## config.mk

```make
export PLATFORM = asap7
export DESIGN_NAME = ram_sync_dp_flat
export DESIGN_NICKNAME = d
export VERILOG_FILES = /design/src/rtl/ram_sync_dp_if.sv /design/src/rtl/ram_sync_dp.sv /design/src/flat_wrapper.sv
export SDC_FILE = /design/constraint.sdc
export NUM_CORES = 1
export LEC_CHECK = 0
export ABC_AREA = 1
export CAP_MARGIN = 20
export CORE_UTILIZATION = 55
export CORNER = BC
export CTS_CLUSTER_DIAMETER = 20
export DETAILED_ROUTE_END_ITERATION = 12
export DONT_BUFFER_PORTS = 1
export GPL_ROUTABILITY_DRIVEN = 1
export HOLD_SLACK_MARGIN = 2.0
export PLACE_DENSITY_LB_ADDON = 0.12
export SYNTH_ARGS = -nofsm -noshare
export SYNTH_HDL_FRONTEND = slang
export SYNTH_SLANG_ARGS = --single-unit
```

## constraint.sdc

```tcl
# times in ps, capacitances in fF
create_clock -name clk -period 217 [get_ports clk]
set_input_delay 21.7 -clock clk [delete_from_list [all_inputs] [get_ports clk]]
set_output_delay 21.7 -clock clk [all_outputs]
set_load 0.5 [all_outputs]
```

## src/rtl/ram_sync_dp_if.sv

```systemverilog
// Access bus for ram_sync_dp: clear request, one write port, one read port,
// and the registered read result with its valid strobe and the ready flag.
interface ram_sync_dp_if #(
  parameter int DATA_W = 8,
  parameter int ADDR_W = 5
);
  logic              clr;
  logic              wena;
  logic [ADDR_W-1:0] waddr;
  logic [DATA_W-1:0] datain;
  logic              rena;
  logic [ADDR_W-1:0] raddr;
  logic [DATA_W-1:0] dataout;
  logic              rvalid;
  logic              ready;

  modport master (
    output clr, wena, waddr, datain, rena, raddr,
    input  dataout, rvalid, ready
  );

  modport slave (
    input  clr, wena, waddr, datain, rena, raddr,
    output dataout, rvalid, ready
  );
endinterface

```

## src/rtl/ram_sync_dp.sv

```systemverilog
// Simple dual-port synchronous RAM with registered read data and a clear
// sequencer that zeroes every word after reset or on a clr request.
module ram_sync_dp #(
  parameter int DATA_W      = 8,
  parameter int ADDR_W      = 5,
  parameter int WRITE_FIRST = 0
) (
  input logic           clk,
  input logic           rst_n,
  ram_sync_dp_if.slave  bus
);
  localparam int DEPTH = 1 << ADDR_W;

  typedef enum logic {CLEAR, RUN} state_t;

  state_t            state;
  state_t            state_next;
  logic [ADDR_W-1:0] clr_ptr;
  logic [ADDR_W-1:0] ptr_next;
  logic              mem_we;
  logic [ADDR_W-1:0] mem_waddr;
  logic [DATA_W-1:0] mem_wdata;
  logic              rd_en;
  logic              wr_hit;

  logic [DATA_W-1:0] mem [DEPTH];

  always_ff @(posedge clk or negedge rst_n) begin
    if (!rst_n) begin
      state   <= CLEAR;
      clr_ptr <= '0;
    end else begin
      state   <= state_next;
      clr_ptr <= ptr_next;
    end
  end

  // The sweep owns the write port while clearing; user accesses only in RUN.
  always_comb begin
    state_next = state;
    ptr_next   = clr_ptr;
    mem_we     = 1'b0;
    mem_waddr  = bus.waddr;
    mem_wdata  = bus.datain;
    rd_en      = 1'b0;
    case (state)
      CLEAR: begin
        mem_we    = 1'b1;
        mem_waddr = clr_ptr;
        mem_wdata = '0;
        if (clr_ptr == {ADDR_W{1'b1}}) begin
          state_next = RUN;
          ptr_next   = '0;
        end else begin
          ptr_next = clr_ptr + ADDR_W'(1);
        end
      end
      RUN: begin
        if (bus.clr) begin
          state_next = CLEAR;
          ptr_next   = '0;
        end else begin
          mem_we = bus.wena;
          rd_en  = bus.rena;
        end
      end
      default: begin
        state_next = CLEAR;
        ptr_next   = '0;
      end
    endcase
  end

  // Storage has no reset; writes are held off while rst_n is low.
  always_ff @(posedge clk) begin
    if (mem_we && rst_n)
      mem[mem_waddr] <= mem_wdata;
  end

  assign wr_hit = mem_we && (bus.waddr == bus.raddr);

  always_ff @(posedge clk or negedge rst_n) begin
    if (!rst_n) begin
      bus.dataout <= '0;
      bus.rvalid  <= 1'b0;
    end else begin
      bus.rvalid <= rd_en;
      if (rd_en)
        bus.dataout <= ((WRITE_FIRST != 0) && wr_hit) ? bus.datain : mem[bus.raddr];
    end
  end

  assign bus.ready = (state == RUN);
endmodule

```

## src/flat_wrapper.sv

```systemverilog
// flat-port wrapper written by rule: the top's interface ports become plain ports
module ram_sync_dp_flat 
#(
  parameter int DATA_W      = 8,
  parameter int ADDR_W      = 5,
  parameter int WRITE_FIRST = 0
)
  (clk, rst_n, bus_clr, bus_wena, bus_waddr, bus_datain, bus_rena, bus_raddr, bus_dataout, bus_rvalid, bus_ready);
  ram_sync_dp_if #(.DATA_W(DATA_W), .ADDR_W(ADDR_W)) bus_i ();
  input logic clk;
  input logic rst_n;
  input wire logic [$bits(bus_i.clr)-1:0] bus_clr;
  input wire logic [$bits(bus_i.wena)-1:0] bus_wena;
  input wire logic [$bits(bus_i.waddr)-1:0] bus_waddr;
  input wire logic [$bits(bus_i.datain)-1:0] bus_datain;
  input wire logic [$bits(bus_i.rena)-1:0] bus_rena;
  input wire logic [$bits(bus_i.raddr)-1:0] bus_raddr;
  output wire logic [$bits(bus_i.dataout)-1:0] bus_dataout;
  output wire logic [$bits(bus_i.rvalid)-1:0] bus_rvalid;
  output wire logic [$bits(bus_i.ready)-1:0] bus_ready;
  assign bus_i.clr = bus_clr;
  assign bus_i.wena = bus_wena;
  assign bus_i.waddr = bus_waddr;
  assign bus_i.datain = bus_datain;
  assign bus_i.rena = bus_rena;
  assign bus_i.raddr = bus_raddr;
  assign bus_dataout = bus_i.dataout;
  assign bus_rvalid = bus_i.rvalid;
  assign bus_ready = bus_i.ready;
  ram_sync_dp #(.DATA_W(DATA_W), .ADDR_W(ADDR_W), .WRITE_FIRST(WRITE_FIRST)) u_core (.clk(clk), .rst_n(rst_n), .bus(bus_i));
endmodule
```

## Word level (Yosys, flattened, before mapping)

Memory sizes are Yosys's and may differ from the RTL's. A register that Yosys moved wholly into a read port is not among the register bits.
Cells that the tools add are included.
W data, S select, Z words.

| storage, ports and cells | value |
|---|---|
| memory bits (writable) | 256 |
| register bits after elaboration | 7 |
| memories kept | 1 |

Memories:

| name | words | width | rd ports | clocked after memory_dff | wr ports | RTL line | source |
|---|---|---|---|---|---|---|---|
| u_core.mem | 32 | 8 | 1 | 1 | 1 | ram_sync_dp.sv:26 | `logic [DATA_W-1:0] mem [DEPTH];` |

| cells by class | value |
|---|---|
| add/subtract/negate cells | 1 |
| bitwise gates (word level) | 1 |
| multiplexer cells | 14 |
| reduce and logical (&&, ||, !) cells | 2 |
| equality and inequality tests | 2 |

Operator list:

| kind | number |
|---|---|
| $mux W5 | 3 |
| $pmux W5 S2 | 1 |
| $mux W8 | 1 |
| $mux W1 | 7 |
| $add A5 B1 Y5 const B | 1 |
| $eq A5 B5 Y1 const B | 1 |
| $pmux W1 S2 | 2 |
| $ne A2 B2 Y1 const B | 1 |
| $logic_and A1 B1 Y1 | 1 |
| $logic_not A1 Y1 | 1 |
| $not A1 Y1 | 1 |

## Longest topological paths before layout

Gate-level depths: netlist (run 1).

| logic depth | value |
|---|---|
| depth in word-level cells | 5 |
| depth in mapped cells | 10 |
| depth with buffers taken out | 8 |

## Worst setup path after synthesis (run 1)

Ideal clock, no wire load.

| path | value |
|---|---|
| kind | register to register |
| start point | register u_core.state, in the netlist u_core.bus.ready |
| end point | memory u_core.mem[22][5] |
| period minus slack after synthesis | 216.2 ps |
| cell stages (with the launch flop) | 11 |
| data arrival time | 205.1 ps |
| path slack | 0.8 ps |
| path buffers | 3 |
| required time | 205.9 ps |
| library setup time | 11.1 ps |
| path through | DFFASRHQNx1 -> BUFx12f -> NAND2x2 -> OAI21x1 -> INVx2 -> AND3x2 -> BUFx6f -> NAND2x2 -> BUFx12f -> NAND2x2 -> OAI21x1 |

| on the way | value |
|---|---|
| cells in the longest elaborated chain, start to end | 5 |

Ends and longest elaborated chain:

| what | RTL line | source |
|---|---|---|
| start, declared | ram_sync_dp.sv:16 | `state_t state;` |
| start signal, assigned | ram_sync_dp.sv:33 | `state <= state_next;` |
| $not A1 Y1 | - |  |
| $pmux W1 S2 | ram_sync_dp.sv:46 | `case (state)` |
| $logic_and A1 B1 Y1 | ram_sync_dp.sv:76 | `if (mem_we && rst_n)` |
| $mux W1 | ram_sync_dp.sv:76 |  |
| $mux W1 (not written as such) | ram_sync_dp.sv:77 | `mem[mem_waddr] <= mem_wdata;` |
| end, declared | ram_sync_dp.sv:26 |  |

Parallel ways exist; a longest one is shown, timed or not.

## Worst setup path in the final report (run 1)

| path | value |
|---|---|
| start point | register u_core.state, in the netlist u_core.bus.ready |
| end point | memory u_core.mem[23][7] |

Same word-level chain as after synthesis.

==> impl_metrics.yaml, run 1 <==
timing:
  final_max_tran_viols: 0
  setup_viol: 114
  fin_tns_setup_ps: -385.1
  worst_clock_skew_ps: 5.208
  finalCriticalPeriod_ps: 224.9
  clock.fmax_mhz: 4446
  hold-worst-slack_ps: 7.376
  unrepaired_setup_endpoints_after_global_routing: "true"
  timing_worst_slew_pin_value_ps: 267.3
  slew_headroom_pct: 16.47
  worst_slack_ps: -7.935
  post-route-period-util_pct: 103.7
  finalHoldViolCount: 0
drt:
  detail_route.vias_per_cell: 7.764
  route.detailed.wl_per_inst_um: 2.556
  routed-via-count: 14920
  postRouteWirelength_mm: 4.912
  detail_route.iter0.violations: 241
  firstDrtPassIters: 4
  ant_nets: 0
  post-route-drc-count: 0
floorplan:
  die_area_um2: 460.0
  initial_core_util_pct: 55.98
  fp.coreArea_um2: 371.6
  dieWidth_um: 21.45
  die_h_um: 21.45
  rows: 71
  boundaryPins: 33
worst_setup_path:
  startpoint_type: "flop"
  crit_fanout: 8
  worstSetupPathType: "reg -> reg"
  worst-endpoint-required_ps: 274
  cp-end-kind: "flop"
  critical_path_arrival_ps: 282
synth:
  netlist_top_cells_count: "347 x OAI21x1, 256 x DFFHQNx1, 236 x NAND2x1"
  most_used_flip_flop_cell_after_synthesis: "DFFHQNx1"
  asr_flop_ratio_synth_pct: 5.535
  synth_comb_area_leader: "compound AO/OA/AOI/OAI gates"
  synth-seq-cells: 271
  synth_simple_gate_area_share_pct: 15.11
  synth_top_cells_by_area: "DFFHQNx1 36%, OAI21x1 19%, NAND2x1 9.9%"
  synthesis.area_um2: 208.0
  synth.avg_cell_area_um2: 0.1308
  synth_fa_ha_area_share_pct: 0
  yosys_warnings: 1
  yosys.cell_types.count: 27
  ys_seq_area_share_pct: 38.62
  synth-xor-area-share_pct: 0
  yosysTopAreaCellShare_pct: 35.88
  synth.most_common_cell: "OAI21x1"
  synth-compound-area-share_pct: 37.46
  post-synth-top-area-cell: "DFFHQNx1"
  synth_cells: 1591
clocking:
  max-clock-path-buffers: 3
  numCtsBuffers: 34
  tritoncts: "built"
  cts.sinks: 271
  clock_tree.root_cell: "BUFx4"
  clkTransAtPathRegs_ps: 12
  clock_tree.htree_level_count: 2
  insertion_delay_ps: 72
cells_and_area:
  instances_no_fill: 1922
  layout_stage_area_growth_over_the_synthesis_result_pct: 15.38
  n_antenna_cell: 0
  core_occupancy_in_the_finished_layout_pct: 64.59
  fillerInstances: 1986
  post_route_cells_drive_above_1_share_pct: 26.12
  nets: 1782
status:
  outcome: "finished with violations"
  violations: "negative setup slack"
placement:
  dpl.hpwl_mm: 2.971
  port-buffer-count: 0
  place.gp.congestion: 0.5894
  placedCellCount: 1745
run:
  maxCapViolCount: 0
global_route:
  grt_pass1_vias: 13240
  first_pass_grt_wire_length_mm: 7.274
  grt_use_total_pct: 12.64
  grt_overflow_total: 0
  largest_net_degree_at_the_start_of_global_routing: 104
power_and_ir_drop:
  pwr_density_nw_per_um2: 41200
  irDropWorstVdd_mv: 11.60
  leakage_nw: 152.8
worst_hold_path:
  holdCritPathClass: "in -> reg"
## report_power, final
group	switching, mW	total [mW]	internal (mW)
Clock	0.695	1.56	0.868
Sequential	0.477	3.80	3.33
Combinational	2.45	4.52	2.07
Total	3.62	9.89	6.27
## timing repair
item,4_1_cts,5_1_grt
endpoints found under the setup margin,144,233
setup buffers,21,11
gates cloned,18,11
resized for setup,69,61
hold buffers,59,2
pin swaps,25,32
endpoints found under the hold margin,225,5
## cell families after synthesis
logic type	after synthesis
other cells	1
compound gates	720
flops	271
buf+inv	262
simple gates	337
## state kept, by name, indices dropped and copies added (netlist names)
register,count
u_core.clr_ptr,5
u_core.bus.dataout,8
u_core.bus.rvalid,1
u_core.bus.ready,1
u_core.mem,256
## metrics by stage
stage	setup slack, ps	cell area, um2	power [mW]
finish	-7.935	240.0	9.890
global route	-11.84	240.0	10.15
CTS	-7.760	234.9	9.602
detailed placement	-14.17	215.8	7.707
global placement	-12.11	215.8	7.670
floorplan	0.8088	208.7	7.135
## critical path: stages (launching register included)
cell and delay [ps]:
DFFASRHQNx1 49, BUFx6f 20, NAND2x1 10, OA21x2 25, INVx2 13, AND3x2 19
BUFx6f 18, BUFx6f 16, NAND2x2 14, NAND2x1 11, OAI21x1 7
## final timing paths
| kind | to | cells past startpoint | start | slack [ps] |
|---|---|---|---|---|
| max reg2reg | u_core.mem[23][7] | 10 | u_core.bus.ready | -8 |
| min in group asynchronous | u_core.clr_ptr[0] | 6 | rst_n | 17 |
| min | u_core.mem[10][5] | 4 | bus_datain[5] | 7 |
| max in group asynchronous | u_core.bus.dataout[4] | 6 | rst_n | 183 |
| min reg2reg | u_core.mem[30][3] | 2 | u_core.mem[30][3] | 43 |
| max | u_core.mem[23][7] | 10 | u_core.bus.ready | -8 |
## placed cells by master (no fill, tap or decap), types with 7 or more instances in the layout
cell,synthesis,layout
NOR2x1,43,43
DFFHQNx1,256,256
DFFASRHQNx1,15,15
NAND2x1,236,207
AOI21x1,75,75
INVx1,118,116
TIEHIx1,1,15
AOI211x1,9,9
BUFx12f,4,14
BUFx8,0,30
NAND2x2,32,72
BUFx6f,16,71
BUFx2,85,72
BUFx4,0,8
BUFx3,24,83
AND3x4,0,7
AND2x2,12,10
AOI221x1,7,7
AO21x1,217,217
INVx2,5,7
OAI21x1,347,347
BUFx4f,10,20
OA21x2,60,60
## per-layer routing
layer	vias to the layer above	wire, um	track usage, %
M1	5625	-	-
M2	8384	1838	30.51
M3	844	2471	26.29
M4	67	518	2.594
M5	2	79	1.862
M6	0	4	0
M7	-	0	0
## layout make-up
type	count	area (um2)	area share (%)
tie cells	15	0.6561	0.2733
repair buffers	246	27.88	11.61
clock buffers	54	7.727	3.219
flip-flops and latches	271	80.34	33.47
inverters	123	5.511	2.296
clock inverters	3	0.1895	0.07896
well taps	142	4.141	1.725
multi-input cells	1068	113.6	47.33
Note: power is estimated with default switching activity, not from simulation.
==> run 2: changes to the inputs <==
--- a/config.mk
+++ b/config.mk
@@ -13,8 +13,10 @@
 export DETAILED_ROUTE_END_ITERATION = 12
 export DONT_BUFFER_PORTS = 1
 export GPL_ROUTABILITY_DRIVEN = 1
+export GPL_TIMING_DRIVEN = 0
 export HOLD_SLACK_MARGIN = 2.0
 export PLACE_DENSITY_LB_ADDON = 0.12
+export SKIP_LAST_GASP = 1
 export SYNTH_ARGS = -nofsm -noshare
 export SYNTH_HDL_FRONTEND = slang
 export SYNTH_SLANG_ARGS = --single-unit
==> impl_metrics.yaml, run 2 (same netlist as run 1, synthesis figures left out) <==
worst_setup_path:
  crit_fanout: 10
  worst-endpoint-required_ps: 274
  cp-end-kind: "flop"
  worstSetupPathType: "reg -> reg"
  critical_path_arrival_ps: 285
  startpoint_type: "flop"
power_and_ir_drop:
  power.sequential.fraction_pct: 38.4
  p_switching_mw: 3.667
  clkPwrFrac_pct: 16.7
  pwr_density_nw_per_um2: 41450
  power.combinational.fraction_pct: 44.9
  intPower_mw: 6.211
  irDropWorstVdd_mv: 10.22
  switching_share_pct: 37.12
  leakage_nw: 148.2
global_route:
  globalRoute.busiestLayer: "M2"
  groute.layer.m2.usage_pct: 35.05
  largest_net_degree_at_the_start_of_global_routing: 16
  grtUsagem3_pct: 29.70
  grt_pass1_vias: 13160
  first_pass_grt_wire_length_mm: 8.162
  globalRoutem4Util_pct: 4.424
  grt_overflow_total: 0
  grt_use_total_pct: 14.77
clocking:
  max-clock-path-buffers: 3
  clock_tree.root_cell: "BUFx4"
  tritoncts: "built"
  cts.sinks: 271
  insertion_delay_ps: 72
  clkTransAtPathRegs_ps: 12
  clock_tree.htree_level_count: 2
  numCtsBuffers: 34
status:
  outcome: "finished with violations"
  violations: "negative setup slack"
drt:
  post-route-drc-count: 0
  detail_route.iter0.violations: 244
  route.detailed.wl_per_inst_um: 3.004
  ant_nets: 0
  firstDrtPassIters: 4
  postRouteWirelength_mm: 5.822
  routed-via-count: 15630
  detail_route.vias_per_cell: 8.064
floorplan:
  die_area_um2: 460.0
  boundaryPins: 33
  fp.coreArea_um2: 371.6
  dieWidth_um: 21.45
  rows: 71
  die_h_um: 21.45
  initial_core_util_pct: 55.98
timing:
  finalHoldViolCount: 0
  worst_clock_skew_ps: 5.464
  setup_viol: 165
  post-route-period-util_pct: 104.9
  finalCriticalPeriod_ps: 227.7
  unrepaired_setup_endpoints_after_global_routing: "true"
  hold-worst-slack_ps: 8.056
  final_max_tran_viols: 0
  timing_worst_slew_pin_value_ps: 86.00
  worst_slack_ps: -10.72
  slew_headroom_pct: 73.13
  clock.fmax_mhz: 4391
cells_and_area:
  highest_count_cells_in_the_layout_ignoring_fill_and_taps: "347 x OAI21x1, 256 x DFFHQNx1, 223 x NAND2x1, 217 x AO21x1, 137 x BUFx2"
  largest_register_ffs: 256
  post_route_cells_drive_above_1_share_pct: 25.56
  multi_input_gate_area_in_the_final_layout_um2: 111.9
  top_register: "u_core.mem"
  nets: 1796
  fillerInstances: 1941
  finalInstanceArea_um2: 238.3
  reg_top3: "u_core.mem x256, u_core.bus.dataout x8, u_core.clr_ptr x5"
  layout.cells.most_common: "OAI21x1"
  layout_stage_area_growth_over_the_synthesis_result_pct: 14.56
  n_antenna_cell: 0
  final-seq-area_um2: 80.34
placement:
  post_dp_cell_area_um2: 212.8
  port-buffer-count: 0
  dpl.hpwl_mm: 3.834
  place.gp.congestion: 0.6309
worst_hold_path:
  holdCritPathClass: "in -> reg"
run:
  maxCapViolCount: 0
==> run 2: changes by cell type in the layout (fill, tap and decap cells not counted), sizes merged <==
cell	previous run	this run
INV	126	125
NAND2	279	277
BUF	300	319
==> run 2: path summary, 6_finish.rpt <==
| kind | from | to | slack, ps | depth (start not counted) |
|---|---|---|---|---|
| max | u_core.bus.ready | u_core.mem[0][2] | -11 | 11 |
| min | bus_clr | u_core.bus.ready | 8 | 6 |
| max reg2reg | u_core.bus.ready | u_core.mem[0][2] | -11 | 11 |
| min reg2reg | u_core.mem[30][1] | u_core.mem[30][1] | 43 | 2 |
| max in group asynchronous | rst_n | u_core.bus.dataout[0] | 189 | 6 |
| min in group asynchronous | rst_n | u_core.clr_ptr[1] | 13 | 6 |
==> run 2: critical path: stages (launching register included) <==
cell,delay (ps)
DFFASRHQNx1,42
BUFx6f,17
BUFx12f,15
NOR2x2,7
AOI21x1,13
INVx1,11
AND3x1,15
BUFx6f,17
BUFx12f,19
BUFx12f,18
AO21x1,18
OAI21x1,6
==> run 2: power groups by stage <==
stage	registers (mW)	logic, mW	clock network [mW]
floorplan	3.81	3.32	0
global placement	3.86	3.69	0
detailed placement	3.87	3.72	0
CTS	3.79	4.01	1.65
global route	3.84	4.58	1.70
finish	3.79	4.43	1.65
==> run 2: layer usage <==
metal	up-vias	wire, um
M5	4	158
M3	1134	2777
M4	138	791
M1	5653	-
M6	0	3
M7	-	0
M2	8700	2089
==> run 2: layout make-up <==
class                           instances  share of cell area [%]
Multi-Input combinational cell       1066                   46.95
Inverter                              123                   2.288
Buffer                                138                   6.362
Tap cell                              142                   1.737
Sequential cell                       271                   33.71
Clock buffer                           57                   3.481
Tie cell                               15                  0.2753
Timing Repair Buffer                  124                   5.133
Clock inverter                          2                 0.06118
==> run 2: repair_timing <==
item | in CTS | in global routing
setup buffers | 16 | 43
hold buffers | 47 | 0
endpoints found under the setup margin | 256 | 238
cloned | 11 | 16
resized for setup | 56 | 76
endpoints found under the hold margin | 66 | 0
pin swaps | 16 | 44
==> run 2: through the flow <==
stage / setup TNS (ps) / std cells / utilization, % / power, mW / setup WS, ps
4_1_cts: -82.74 / 1880 / 61.74 / 9.449 / -3.549
3_5_place_dp: -4413 / 1747 / 57.26 / 7.590 / -29.82
6_report: -765.8 / 1938 / 64.13 / 9.878 / -10.72
3_3_place_gp: -4502 / 1747 / 57.26 / 7.549 / -31.04
2_1_floorplan: 0 / 1605 / - / 7.135 / 0.8088
5_1_grt: -1766 / 1938 / 64.13 / 10.12 / -14.06
